[src/rtl/nes_controller_emulator.sv]
// Pad-side responder for the NES/SNES latch/clock serial protocol: oversamples the console lines
// and shifts out the button word active-low. Define NES_TIMEOUT_EN to abandon a stalled read.
module nes_controller_emulator #(
    parameter int SNES_MODE      = 0,
    parameter int SYNC_STAGES    = 2,
    parameter int TIMEOUT_CYCLES = 65535
) (
    input  logic        clk,
    input  logic        rst_n,
    input  logic [11:0] buttons,
    input  logic        nes_latch,
    input  logic        nes_clk,
    output logic        nes_data,
    output logic        word_done,
    output logic [11:0] snapshot
);
    localparam logic [4:0] WORD_LEN = (SNES_MODE != 0) ? 5'd16 : 5'd8;

    typedef enum logic [1:0] {S_IDLE, S_LOAD, S_SHIFT, S_DONE} state_t;

    if (SYNC_STAGES < 2 || SYNC_STAGES > 4) begin : g_bad_sync
        $error("SYNC_STAGES must be in 2..4");
    end
    if (TIMEOUT_CYCLES < 1 || TIMEOUT_CYCLES > 65535) begin : g_bad_timeout
        $error("TIMEOUT_CYCLES must be in 1..65535");
    end

    logic [SYNC_STAGES-1:0] r_latch_sync;
    logic [SYNC_STAGES-1:0] r_clk_sync;
    logic                   r_latch_prev;
    logic                   r_clk_prev;

    state_t      r_state;
    logic [4:0]  r_cnt;
    logic [15:0] r_shift;
    logic        r_data;
    logic        r_done;
    logic [11:0] r_snap;

    state_t      w_state_nxt;
    logic [4:0]  w_cnt_nxt;
    logic [15:0] w_shift_nxt;
    logic        w_data_nxt;
    logic        w_done_nxt;
    logic [11:0] w_snap_nxt;

    logic        w_latch_s;
    logic        w_clk_s;
    logic        w_latch_rise;
    logic        w_latch_fall;
    logic        w_clk_rise;
    logic        w_timeout;
    logic [15:0] w_load_word;

    // Reset values match the bus idle levels so releasing reset never fakes an edge.
    always_ff @(posedge clk or negedge rst_n) begin
        if (!rst_n) begin
            r_latch_sync <= '0;
            r_clk_sync   <= '1;
            r_latch_prev <= 1'b0;
            r_clk_prev   <= 1'b1;
        end else begin
            r_latch_sync <= {r_latch_sync[SYNC_STAGES-2:0], nes_latch};
            r_clk_sync   <= {r_clk_sync[SYNC_STAGES-2:0], nes_clk};
            r_latch_prev <= w_latch_s;
            r_clk_prev   <= w_clk_s;
        end
    end

    assign w_latch_s    = r_latch_sync[SYNC_STAGES-1];
    assign w_clk_s      = r_clk_sync[SYNC_STAGES-1];
    assign w_latch_rise =  w_latch_s & ~r_latch_prev;
    assign w_latch_fall = ~w_latch_s &  r_latch_prev;
    assign w_clk_rise   =  w_clk_s   & ~r_clk_prev;

    // SNES bits 12..15 are unused buttons and always read as released.
    assign w_load_word = (SNES_MODE != 0) ? {4'hF, ~buttons} : {8'hFF, ~buttons[7:0]};

`ifdef NES_TIMEOUT_EN
    localparam logic [15:0] TIMEOUT_LAST = 16'(TIMEOUT_CYCLES - 1);

    logic [15:0] r_idle_cnt;
    logic        w_clk_fall;
    logic        w_any_edge;
    logic        w_in_word;

    assign w_clk_fall = ~w_clk_s & r_clk_prev;
    assign w_any_edge = w_latch_rise | w_latch_fall | w_clk_rise | w_clk_fall;
    assign w_in_word  = (r_state == S_SHIFT) || (r_state == S_DONE);
    assign w_timeout  = w_in_word && !w_any_edge && (r_idle_cnt == TIMEOUT_LAST);

    always_ff @(posedge clk or negedge rst_n) begin
        if (!rst_n) begin
            r_idle_cnt <= '0;
        end else if (w_any_edge || !w_in_word || w_timeout) begin
            r_idle_cnt <= '0;
        end else begin
            r_idle_cnt <= r_idle_cnt + 16'd1;
        end
    end
`else
    assign w_timeout = 1'b0;
`endif

    always_ff @(posedge clk or negedge rst_n) begin
        if (!rst_n) begin
            r_state <= S_IDLE;
            r_cnt   <= '0;
            r_shift <= '1;
            r_data  <= 1'b1;
            r_done  <= 1'b0;
            r_snap  <= '0;
        end else begin
            r_state <= w_state_nxt;
            r_cnt   <= w_cnt_nxt;
            r_shift <= w_shift_nxt;
            r_data  <= w_data_nxt;
            r_done  <= w_done_nxt;
            r_snap  <= w_snap_nxt;
        end
    end

    // nes_data is computed from next-state values so it is a flop yet tracks the shift register.
    always_comb begin
        w_state_nxt = r_state;
        w_cnt_nxt   = r_cnt;
        w_shift_nxt = r_shift;
        w_data_nxt  = r_data;
        w_done_nxt  = 1'b0;
        w_snap_nxt  = r_snap;
        if (w_latch_rise) begin
            w_state_nxt = S_LOAD;
            w_cnt_nxt   = '0;
            w_shift_nxt = w_load_word;
            w_data_nxt  = w_load_word[0];
        end else if (w_timeout) begin
            w_state_nxt = S_IDLE;
            w_cnt_nxt   = '0;
            w_shift_nxt = '1;
            w_data_nxt  = 1'b1;
        end else begin
            case (r_state)
                S_IDLE: begin
                    w_data_nxt = 1'b1;
                end
                S_LOAD: begin
                    w_cnt_nxt   = '0;
                    w_shift_nxt = w_load_word;
                    w_data_nxt  = w_load_word[0];
                    if (w_latch_fall) begin
                        w_state_nxt = S_SHIFT;
                        w_snap_nxt  = buttons;
                    end
                end
                S_SHIFT: begin
                    if (w_clk_rise) begin
                        w_shift_nxt = {1'b0, r_shift[15:1]};
                        w_cnt_nxt   = r_cnt + 5'd1;
                        w_data_nxt  = r_shift[1];
                        if (r_cnt + 5'd1 == WORD_LEN) begin
                            w_state_nxt = S_DONE;
                            w_done_nxt  = 1'b1;
                            w_data_nxt  = 1'b0;
                        end
                    end
                end
                S_DONE: begin
                    w_data_nxt = 1'b0;
                end
                default: begin
                    w_state_nxt = S_IDLE;
                    w_data_nxt  = 1'b1;
                end
            endcase
        end
    end

    assign nes_data  = r_data;
    assign word_done = r_done;
    assign snapshot  = r_snap;

endmodule

[config.mk]
export PLATFORM = ihp-sg13g2
export DESIGN_NAME = nes_controller_emulator
export DESIGN_NICKNAME = d
export VERILOG_FILES = /design/src/rtl/nes_controller_emulator.sv
export SDC_FILE = /design/constraint.sdc
export NUM_CORES = 1
export LEC_CHECK = 0
export ABC_AREA = 1
export BUFFER_PORTS_ARGS = -buffer_cell sg13g2_buf_2
export CORE_MARGIN = 22
export CORE_UTILIZATION = 49
export DETAILED_ROUTE_END_ITERATION = 8
export PLACE_DENSITY = 0.82
export SYNTH_ARGS = -nofsm -noshare
export SYNTH_HDL_FRONTEND = slang
export SYNTH_SLANG_ARGS = --single-unit
export TNS_END_PERCENT = 100
[constraint.sdc]
create_clock -name clk -period 0.8 [get_ports clk]
set_input_delay 0.08 -clock clk [delete_from_list [all_inputs] [get_ports clk]]
set_output_delay 0.08 -clock clk [all_outputs]
set_load 0.1 [all_outputs]
### Yosys cells after proc, flatten, opt, wreduce, memory -nomap -nowiden

Index checks and enable logic that the tools add are counted.

| operators by class | value |
|---|---|
| order comparisons | 0 |
| reductions and logical operators | 5 |
| add/sub/neg operators | 1 |
| equality and inequality tests | 7 |
| multiplexer cells | 19 |
| shift-type cells | 0 |
| $mul | 0 |
| bitwise operators | 8 |
| divide/modulo/power cells | 0 |

Operators by type and width:

| cell | count |
|---|---|
| 16-bit two-way mux | 2 |
| 16-bit case mux with 2 select lines | 1 |
| 5-bit two-way mux | 2 |
| 5-bit case mux with 2 select lines | 1 |
| 3-bit inequality test (second input constant) | 3 |
| 2-bit two-way mux | 4 |
| 8-bit inverter | 1 |
| 1-bit two-way mux | 7 |
| 5-bit by 1-bit adder with 5-bit output (second input constant) | 1 |
| 5-bit by 4-bit equality test with 1-bit output (second input constant) | 1 |
| 2-bit equality test (second input constant) | 2 |
| 1-bit inverter | 4 |
| 1-bit case mux with 4 select lines | 1 |
| 2-bit case mux with 2 select lines | 1 |
| 4-bit AND reduction | 1 |
| 1-bit AND | 3 |
| 3-bit AND reduction | 1 |
| 3-bit nonzero test | 1 |
| 2-bit by 1-bit equality test with 1-bit output (second input constant) | 1 |
| 2-bit logical NOT | 1 |
| 2-bit AND reduction | 1 |

| storage, ports and cells | value |
|---|---|
| memories kept | 0 |
| logic and storage cells | 50 |
| bits in latches | 0 |
| output and inout bits | 14 |
| memory bits (read-only) | 0 |
| bits in writable memories | 0 |
| bits in registers | 43 |

### Longest topological paths before layout

Gate-level depths: netlist (run 1).

| logic depth | value |
|---|---|
| depth in word-level cells | 6 |
| gate-level depth with buffers | 8 |

### Worst setup path before layout (run 1)

No wires, ideal clock.

| path | value |
|---|---|
| path type | flip-flop to flip-flop |
| start | register r_state[0] |
| end | register r_shift[15] |
| data arrival time | 0.708 ns |
| clock period less this slack | 0.827 ns |
| cell stages (with the launch flop) | 6 |
| slack | -0.027 ns |
| library setup time | 0.119 ns |
| data required time | 0.681 ns |
| path buffers | 1 |
| cells stage by stage | dfrbpq_1 nand2_1 nand3_1 nand2_2 buf_8 a21o_1 |

| on the way | value |
|---|---|
| longest elaborated chain between the ends | 3 |
| elaborated cells between the ends (all ways) | 7 |
| classes of those cells | eq/ne (3); mux (2); reduce/logical (2) |

RTL lines:

| item | RTL line | source |
|---|---|---|
| start, declared | 33 | `state_t r_state;` |
| start signal, assigned | 114 | `r_state <= w_state_nxt;` |
| 2-bit equality test / 2-bit by 1-bit equality test with 1-bit output (equally long branches) | 142 | `case (r_state)` |
| 16-bit case mux with 2 select lines, or another cell as far along | 142 |  |
| 16-bit two-way mux / 2-bit AND reduction (equally long branches) | -- |  |
| end signal, assigned | 116 | `r_shift <= w_shift_nxt;` |
| end, declared | 35 | `logic [15:0] r_shift;` |

Several ways; a longest one is shown, not always the timed one.
A chain may end at the register's enable or synchronous reset.

### Worst setup path in the final report (run 1)

| path | value |
|---|---|
| start | register r_state[1] |
| end | register r_shift[2] |

The elaborated chain is that of the path after synthesis.

==> flow_metrics.env, run 1 <==
export IMPL_status="finished, violations left"
export IMPL_violations="negative setup slack"
export IMPL_grt_pass1_vias=1593
export IMPL_vdd_drop_max_uv=17100
export IMPL_finalClockSkew_ns=0.00618
export IMPL_ys_ff_latch=42
export IMPL_io_buffers=29
export IMPL_rrSetupSlack_ns=-0.11
export IMPL_drt_iter0_markers=80
export IMPL_cts_root_buf="buf_4"
export IMPL_cts_buffers_inserted=9
export IMPL_fillers=280
export IMPL_clock_fmax_mhz=1100
export IMPL_path_cells="inv_4, nor2_2, nand2_2, buf_8, buf_8, nand2_2, o21ai_1, o21ai_1"
export IMPL_hold_depth=3
export IMPL_tap_cells=0
export IMPL_drt_pass1_iter_count=4
export IMPL_cts_sinks=42
export IMPL_crit_slowest_cell="dfrbpq_2"
export IMPL_slew_headroom_pct=91.2
export IMPL_post_dp_hpwl_um=4220
export IMPL_crit_type="reg -> reg"
export IMPL_htreeDepth=3
export IMPL_clock_path_buffers=2
export IMPL_synthesis_area_sq_um=3380
export IMPL_wl_per_cell_um=21.6
export IMPL_cp_arrival_ns=1.01
export IMPL_grt_overflow=0
export IMPL_start_kind="flop"
export IMPL_fin_hold_ws_ns=0.0447
export IMPL_fin_cells=276
export IMPL_min_to="snapshot[5]"
export IMPL_syn_nets=206
export IMPL_via_per_inst=5.49
export IMPL_rsz0062_at_grt="yes"
export IMPL_maxCapViolCount=0
export IMPL_netlist_instances=190
export IMPL_p_leak_nw=172
export IMPL_synth_top_cell_area_share_pct=60.9
export IMPL_max_stage_delay_ns=0.22
export IMPL_metal2_length_um=3130
export IMPL_drv_fanout=0
export IMPL_worstSetupEndpointType="flop"
export IMPL_pre_cts_ws_ns=-0.0981
export IMPL_area_growth_pct=31.1
export IMPL_grt_start_max_net_pins=9
export IMPL_cp_max_fo=5
export IMPL_clkSlewWorstSetupHoldPaths_ns=0.04
export IMPL_die_area_sq_um=16100
export IMPL_min_path_type="in -> reg"
export IMPL_ys_warn_count=1
export IMPL_synth_cell_types=20
export IMPL_power_density_nw_per_um2=1850
export IMPL_cts_tree="done"
export IMPL_setup_tns_ns=-1.85
export IMPL_num_antenna_cells=0
export IMPL_reg2reg_to="r_shift[2]"
export IMPL_finalHoldViolCount=0
export IMPL_min_delay_start="buttons[5]"
export IMPL_start_util_pct=51.6
export IMPL_dp_cells=251
export IMPL_clk_latency_ns=0.23
export IMPL_routed_wl_metal4_um=179
export IMPL_fp_row_count=21
export IMPL_drive_gt1_share_pct=41.7
export IMPL_reg2reg_depth=8
export IMPL_nNetsFinal=287
export IMPL_final_core_util_pct=67.6
export IMPL_post_route_period_util_pct=114
export IMPL_grt_antenna_before_repair=0
export IMPL_tightestPinTransition_ns=0.221
export IMPL_grt_pass1_wl_um=9300
export IMPL_die_w_um=127
export IMPL_synth_area_leaders="dfrbpq_1, nand2_1, o21ai_1"
export IMPL_drt_wl_total_um=5950
export IMPL_ant_nets=0
export IMPL_syn_area_per_cell_sq_um=17.8
export IMPL_r2r_start="r_state[1]"
export IMPL_fp_dieH_um=127
export IMPL_grt_use_total_pct=5.18
export IMPL_num_io_pins=30
export IMPL_slew_violations=0
export IMPL_mostFrequentLayoutCells="buf_2, dfrbpq_1, o21ai_1, nand2_2, buf_1"
export IMPL_min_period_ns=0.912
export IMPL_wl_metal3_um=2640
export IMPL_yosys_area_top_type="dfrbpq_1"
export IMPL_drc_errors=0
export IMPL_route_vias_total=1514
export IMPL_gp_congestion=0.506
export IMPL_worstPathRequired_ns=0.90
export IMPL_setup_viol=31
export IMPL_seq_area_frac_synth_pct=60.9
export IMPL_postLayoutSetupSlackWorst_ns=-0.112
export IMPL_core_sq_um=6550
[sequential cells by signal, indices dropped and copies added (netlist names)]
signal	cells
r_clk_sync	2
snapshot	12
word_done	1
r_latch_prev	1
nes_data	1
r_latch_sync	2
r_clk_prev	1
r_state	2
r_shift	15
r_cnt	5
[power breakdown]
| part | switching [mW] | internal [mW] | total (mW) |
|---|---|---|---|
| Combinational | 2.15 | 1.14 | 3.29 |
| Clock | 0.482 | 0.450 | 0.932 |
| Sequential | 0.253 | 3.71 | 3.96 |
| Total | 2.89 | 5.30 | 8.19 |
[layer usage]
metal / share of wire, % / global-route usage [%] / up-vias
Metal1: - / - / 813
Metal2: 53 / 12.8 / 664
Metal3: 44 / 8.42 / 35
Metal4: 3.0 / 0 / 2
Metal5: 0.034 / 0 / -
[timing repair]
item                                    CTS  global route
cloned                                    0             0
setup buffers                             7             5
hold buffers                              2             0
gates resized for setup                  24            21
pin swaps                                 6             8
endpoints found under the hold margin     2             0
endpoints found under the setup margin   32            35
[kinds of logic (layout without fill, tap and decap cells)]
| kind of cell | count (synthesis) | count (layout) | synth area share, % |
|---|---|---|---|
| simple gates | 75 | 75 | 18.5 |
| flops | 42 | 42 | 60.9 |
| compound gates | 38 | 38 | 10.3 |
| buf+inv | 30 | 116 | 7.73 |
| mux | 4 | 4 | 2.15 |
| xor+xnor | 1 | 1 | 0.430 |
[worst max-delay path: cells and delay by family, from the launching register on]
family | cells | cell delay [ns]
flops | 1 | 0.22
compound gates | 2 | 0.17
buf+inv | 3 | 0.23
simple gates | 3 | 0.17
[final cells by class]
type	instances	area, sq um	area share, %
sequential	42	2070	46.7
inverter	24	158	3.56
clock buffer	10	138	3.11
multi-input combinational	118	1160	26.2
timing repair buffer	76	871	19.7
clock inverter	6	32.7	0.737
[how the worst max path moves through the flow]
stage / start / end / slack, ns / cells past startpoint
2_1_floorplan: r_latch_sync[1] / r_shift[15] / 0.002 / 7
3_3_place_gp: r_state[1] / r_cnt[1] / -0.08 / 7
3_5_place_dp: r_state[1] / r_cnt[1] / -0.1 / 7
4_1_cts: r_state[1] / r_shift[9] / -0.08 / 6
5_1_grt: r_state[1] / r_shift[11] / -0.17 / 7
6_report: r_state[1] / r_shift[2] / -0.11 / 8
[synth_stat cells (all sizes together)]
library cell	instances
nand3b	1
nor2	15
a21o	1
o21ai	31
a21oi	6
nand2	48
dfrbpq	42
buf	6
xor2	1
nor2b	2
inv	24
nand2b	2
mux2	4
nand3	7
[stage by stage]
step	instance area [sq um]	power, mW
2_1_floorplan	3390	6.08
3_3_place_gp	3970	6.77
3_5_place_dp	3970	6.84
4_1_cts	4350	8.06
5_1_grt	4430	8.55
6_report	4430	8.19
(Power assumes the default switching activity.)
==> inputs of run 2 (changes only) <==
Settings changed: CORE_UTILIZATION 49 to 55, PLACE_DENSITY 0.82 to 0.87.
Clock period 0.8 ns to 1.1 ns, I/O delays scaled along.
==> run 2 against run 1 <==
Net effect: the run now ends clean; setup slack better by 0.22 ns; largest power group unchanged; total power decreased by 34%; hold slack improved by 0.027 ns; final area fell by 13%; sequential power is 28% lower; register-to-register slack improved by 0.22 ns; utilization decreased by 2.2 points; first-iteration DRC count down 45%.
==> flow_metrics.env, run 2 (synthesis results as in run 1) <==
export IMPL_fp_dieH_um=122
export IMPL_fin_cells=247
export IMPL_grt_antenna_before_repair=0
export IMPL_die_w_um=122
export IMPL_largest_register="r_shift"
export IMPL_grt_overflow=0
export IMPL_fin_hold_ws_ns=0.0719
export IMPL_start_kind="flop"
export IMPL_pre_cts_ws_ns=0.0800
export IMPL_nNetsFinal=259
export IMPL_gp_congestion=0.474
export IMPL_crit_type="reg -> reg"
export IMPL_mostFrequentLayoutCells="nand2_1, dfrbpq_1, buf_2, o21ai_1, inv_1"
export IMPL_vdd_drop_max_uv=5900
export IMPL_grt_use_total_pct=5.30
export IMPL_cts_buffers_inserted=9
export IMPL_drt_pass1_iter_count=4
export IMPL_drv_fanout=0
export IMPL_status="finished, final reports clean"
export IMPL_drive_gt1_share_pct=26.3
export IMPL_clockPowerShare_pct=12.1
export IMPL_dp_cells=230
export IMPL_io_buffers=29
export IMPL_clock_path_buffers=2
export IMPL_fp_row_count=20
export IMPL_final_cell_area_sq_um=3870
export IMPL_clock_fmax_mhz=1010
export IMPL_p_leak_nw=150
export IMPL_p_sw_share_pct=35.7
export IMPL_finalHoldViolCount=0
export IMPL_reg2reg_depth=8
export IMPL_place_area_sq_um=3670
export IMPL_clkSlewWorstSetupHoldPaths_ns=0.04
export IMPL_min_path_type="in -> reg"
export IMPL_rrSetupSlack_ns=0.11
export IMPL_via_per_inst=5.47
export IMPL_path_cells="inv_4, nand2_2, nor2_2, nand2_2, nand2_2, buf_1, nand2_1, o21ai_1"
export IMPL_crit_slowest_cell="dfrbpq_1"
export IMPL_p_seq_share_pct=52.9
export IMPL_slew_headroom_pct=91.2
export IMPL_timing_critical_path_mode_cell="nand2_2"
export IMPL_core_sq_um=5910
export IMPL_grt_start_max_net_pins=9
export IMPL_largest_reg_flops=15
export IMPL_drt_wl_total_um=5320
export IMPL_slew_violations=0
export IMPL_crit_end="r_shift[6]"
export IMPL_die_area_sq_um=15000
export IMPL_drt_iter0_markers=44
export IMPL_worstPathRequired_ns=1.19
export IMPL_area_growth_pct=14.5
export IMPL_maxCapViolCount=0
export IMPL_num_io_pins=30
export IMPL_power_frac_comb_pct=35.0
export IMPL_cp_arrival_ns=1.09
export IMPL_min_period_ns=0.992
export IMPL_drc_errors=0
export IMPL_setup_viol=0
export IMPL_finalClockSkew_ns=0.00542
export IMPL_critical_path_startpoint="r_state[0]"
export IMPL_final_core_util_pct=65.4
export IMPL_fillers=302
export IMPL_finalPower_mw=5.42
export IMPL_post_dp_hpwl_um=4160
export IMPL_setup_tns_ns=0
export IMPL_num_antenna_cells=0
export IMPL_htreeDepth=3
export IMPL_cts_setup_buffers=0
export IMPL_clk_latency_ns=0.22
export IMPL_cts_tree="done"
export IMPL_cts_root_buf="buf_4"
export IMPL_p_int_mw=3.49
export IMPL_cts_sinks=42
export IMPL_p_sw_mw=1.93
export IMPL_start_util_pct=57.1
export IMPL_wl_per_cell_um=21.5
export IMPL_power_density_nw_per_um2=1400
export IMPL_postLayoutSetupSlackWorst_ns=0.108
export IMPL_post_route_period_util_pct=90.2
export IMPL_cp_max_fo=8
export IMPL_grt_pass1_wl_um=8450
export IMPL_max_stage_delay_ns=0.22
export IMPL_reg2reg_to="r_shift[6]"
export IMPL_tightestPinTransition_ns=0.221
export IMPL_route_vias_total=1351
export IMPL_grt_pass1_vias=1395
export IMPL_r2r_start="r_state[0]"
export IMPL_ant_nets=0
export IMPL_rsz0062_at_grt="no"
export IMPL_worstSetupEndpointType="flop"
export IMPL_tap_cells=0
run 2: how the worst min path moves through the flow:
stage	from	to	slack (ns)	depth (start not counted)
2_1_floorplan	nes_latch	r_latch_sync[0]	0.14	0
3_3_place_gp	r_clk_sync[0]	r_clk_sync[1]	0.19	0
3_5_place_dp	r_latch_sync[0]	r_latch_sync[1]	0.18	0
4_1_cts	buttons[0]	snapshot[0]	0.07	3
5_1_grt	rst_n	snapshot[5]	0.06	1
6_report	buttons[0]	snapshot[0]	0.07	3
run 2: power groups by stage:
stage	Combinational, mW	Clock [mW]	Sequential, mW
after floorplan	0.826	0	3.58
after global placement	1.85	0	2.86
after detailed placement	1.89	0	2.89
after CTS	1.91	0.668	2.87
after global routing	2.03	0.736	2.90
final	1.90	0.658	2.86
run 2: cell type report:
class	instances	area, sq um	share of cell area (%)
flip-flops and latches	42	2060	53.2
inverters	24	152	3.94
repair buffers	48	435	11.3
multi-input cells	118	1060	27.4
clock inverters	6	32.7	0.844
clock buffers	9	131	3.38
run 2: metal layers:
metal | track usage, % | routed length, um | up-vias
Metal5 | 0 | 0 | -
Metal4 | 0 | 121 | 0
Metal1 | - | - | 749
Metal3 | 8.11 | 2470 | 24
Metal2 | 13.8 | 2720 | 578
run 2: worst max-delay path, delay by kind of cell, from the launching register on:
kind	cells	cell delay, ns
buffers and inverters	2	0.21
and+or+nand+nor	5	0.37
AOI/OAI and AO/OA	1	0.05
DFF	1	0.22
run 2: timing repair:
| item | in CTS | in global routing |
|---|---|---|
| resized for setup | 0 | 1 |
| setup endpoints to repair | 0 | 5 |
| hold buffers | 2 | 0 |
| endpoints found under the hold margin | 2 | 0 |
==> inputs of run 3 (changes only) <==
Settings changed: ABC_AREA 1 to 0.
==> run 3 against run 2 <==
Net effect: total power fell by 7.4%; hold slack better by 0.0067 ns; final area down 2.7%; synthesized cell count fell by 26%; non-clock buffer count increased by 1; clock power is 2% lower; critical path depth decreased by 4; area after synthesis decreased by 4.6%; critical path type unchanged; wire length fell by 7.2%; first-iteration DRC count rose by 73%; combinational power fell by 15%.
==> flow_metrics.env, run 3 <==
export IMPL_p_int_mw=3.43
export IMPL_ant_nets=0
export IMPL_grt_use_total_pct=4.95
export IMPL_place_area_sq_um=3540
export IMPL_cts_tree="done"
export IMPL_grt_pass1_vias=1224
export IMPL_final_common_cell="dfrbpq_1"
export IMPL_synthesis_area_sq_um=3220
export IMPL_slew_headroom_pct=89.7
export IMPL_grt_pass1_wl_um=7720
export IMPL_die_w_um=121
export IMPL_finalClockSkew_ns=0.00463
export IMPL_cp_arrival_ns=1.18
export IMPL_drv_fanout=0
export IMPL_yosysMostFrequentCell="dfrbpq_1"
export IMPL_area_growth_pct=16.8
export IMPL_drt_pass1_iter_count=4
export IMPL_p_leak_nw=152
export IMPL_worstSetupEndpointType="flop"
export IMPL_fp_dieH_um=121
export IMPL_post_dp_hpwl_um=3870
export IMPL_post_route_period_util_pct=97.7
export IMPL_route_vias_total=1191
export IMPL_min_period_ns=1.07
export IMPL_clock_path_buffers=2
export IMPL_largest_reg_flops=15
export IMPL_clkSlewWorstSetupHoldPaths_ns=0.04
export IMPL_p_sw_mw=1.59
export IMPL_yosys_top_cells_count="dfrbpq_1, mux2_1, inv_1"
export IMPL_grt_overflow=0
export IMPL_power_frac_comb_pct=32.2
export IMPL_p_seq_share_pct=55.0
export IMPL_ys_flop_type="dfrbpq_1"
export IMPL_rsz0062_at_grt="yes"
export IMPL_mostFrequentLayoutCells="dfrbpq_1, buf_2, mux2_1, inv_1, buf_4"
export IMPL_grt_antenna_before_repair=0
export IMPL_num_antenna_cells=0
export IMPL_clock_fmax_mhz=930
export IMPL_core_sq_um=5770
export IMPL_p_sw_share_pct=31.7
export IMPL_final_cell_area_sq_um=3760
export IMPL_syn_area_per_cell_sq_um=22.9
export IMPL_maxCapViolCount=0
export IMPL_netlist_instances=141
export IMPL_cts_root_buf="buf_4"
export IMPL_status="finished, final reports clean"
export IMPL_drive_gt1_share_pct=26.6
export IMPL_tightestPinTransition_ns=0.259
export IMPL_finalHoldViolCount=0
export IMPL_largest_register="r_shift"
export IMPL_fp_row_count=20
export IMPL_clockPowerShare_pct=12.8
export IMPL_num_io_pins=30
export IMPL_seq_area_frac_synth_pct=63.8
export IMPL_ys_ff_latch=42
export IMPL_synth_top_cell_area_share_pct=63.8
export IMPL_cts_buffers_inserted=9
export IMPL_nNetsFinal=211
export IMPL_die_area_sq_um=14500
export IMPL_postLayoutSetupSlackWorst_ns=0.0251
export IMPL_yosys_area_top_type="dfrbpq_1"
export IMPL_worstPathRequired_ns=1.21
export IMPL_synth_area_leaders="dfrbpq_1, mux2_1, a22oi_1"
export IMPL_gp_congestion=0.507
export IMPL_start_util_pct=55.9
export IMPL_seqCellArea_sq_um=2060
export IMPL_pre_cts_ws_ns=-0.00564
export IMPL_drc_errors=0
export IMPL_fillers=254
export IMPL_drt_iter0_markers=76
export IMPL_synth_cell_types=26
export IMPL_wl_per_cell_um=24.8
export IMPL_fin_hold_ws_ns=0.0787
export IMPL_io_buffers=29
export IMPL_htreeDepth=3
export IMPL_grt_start_max_net_pins=9
export IMPL_via_per_inst=5.98
export IMPL_cts_sinks=42
export IMPL_ys_warn_count=1
export IMPL_drt_wl_total_um=4940
export IMPL_min_path_type="in -> reg"
export IMPL_multiInputGateArea_sq_um=1010
export IMPL_clk_latency_ns=0.22
export IMPL_power_density_nw_per_um2=1330
export IMPL_crit_type="reg -> reg"
export IMPL_cp_max_fo=7
export IMPL_start_kind="flop"
export IMPL_tap_cells=0
export IMPL_setup_viol=0
export IMPL_slew_violations=0
export IMPL_syn_nets=157
export IMPL_vdd_drop_max_uv=7380
-- run 3: timing repair --
action,in CTS,in global routing
gates cloned,0,0
endpoints found under the hold margin,2,0
gates resized for setup,1,3
setup buffers,0,2
hold buffers,2,0
endpoints found under the setup margin,6,30
pin swaps,0,2
-- run 3: per-stage QoR --
stage / power, mW / util, % / std cells / TNS (ns)
after floorplan: 4.04 / - / 141 / 0
after global placement: 4.34 / 61.3 / 180 / 0
after detailed placement: 4.39 / 61.3 / 180 / -0.00909
after CTS: 5.04 / 64.7 / 197 / 0
after global routing: 5.20 / 65.3 / 199 / -0.175
final: 5.02 / 65.3 / 199 / 0
-- run 3: critical path, cell delays in order (launching register included) --
cell      delay, ns
dfrbpq_1       0.22
nor2b_2        0.19
nand2b_1       0.22
mux2_1         0.21
mux2_1         0.12
-- run 3: area by class of cell --
cell class / count / share of cell area [%]
inverters: 14 / 2.02
clock buffers: 9 / 3.47
multi-input cells: 79 / 26.8
clock inverters: 6 / 0.867
repair buffers: 49 / 12.1
flip-flops and latches: 42 / 54.7
-- run 3: kinds of logic after synthesis --
kind of cell	synth area share (%)
buf+inv	4.84
simple gates	8.67
compound gates	8.04
flops	63.8
mux	14.6
-- run 3: power groups by stage --
stage	logic, mW	clock network (mW)	registers, mW
finish	1.62	0.642	2.76
global route	1.69	0.714	2.79
CTS	1.61	0.661	2.76
detailed placement	1.60	0	2.78
global placement	1.57	0	2.77
floorplan	0.539	0	3.50
-- run 3: worst paths after layout --
check / cells after the start / startpoint / slack [ns] / endpoint
min in group asynchronous: 1 / rst_n / 0.09 / r_shift[15]
worst min register to register: 0 / r_latch_sync[0] / 0.20 / r_latch_sync[1]
max in group asynchronous: 3 / rst_n / 0.65 / snapshot[3]
worst max register to register: 4 / r_latch_sync[1] / 0.03 / r_shift[2]
worst min-delay path: 2 / buttons[10] / 0.08 / snapshot[10]
worst max-delay path: 4 / r_latch_sync[1] / 0.03 / r_shift[2]
-- run 3: routing by layer --
layer   vias to the layer above  GRT usage [%]  wire, um
Metal1                      637              -         -
Metal2                      533           13.3      2760
Metal3                       21           7.31      2120
Metal4                        0              0        55
Metal5                        -              0         0
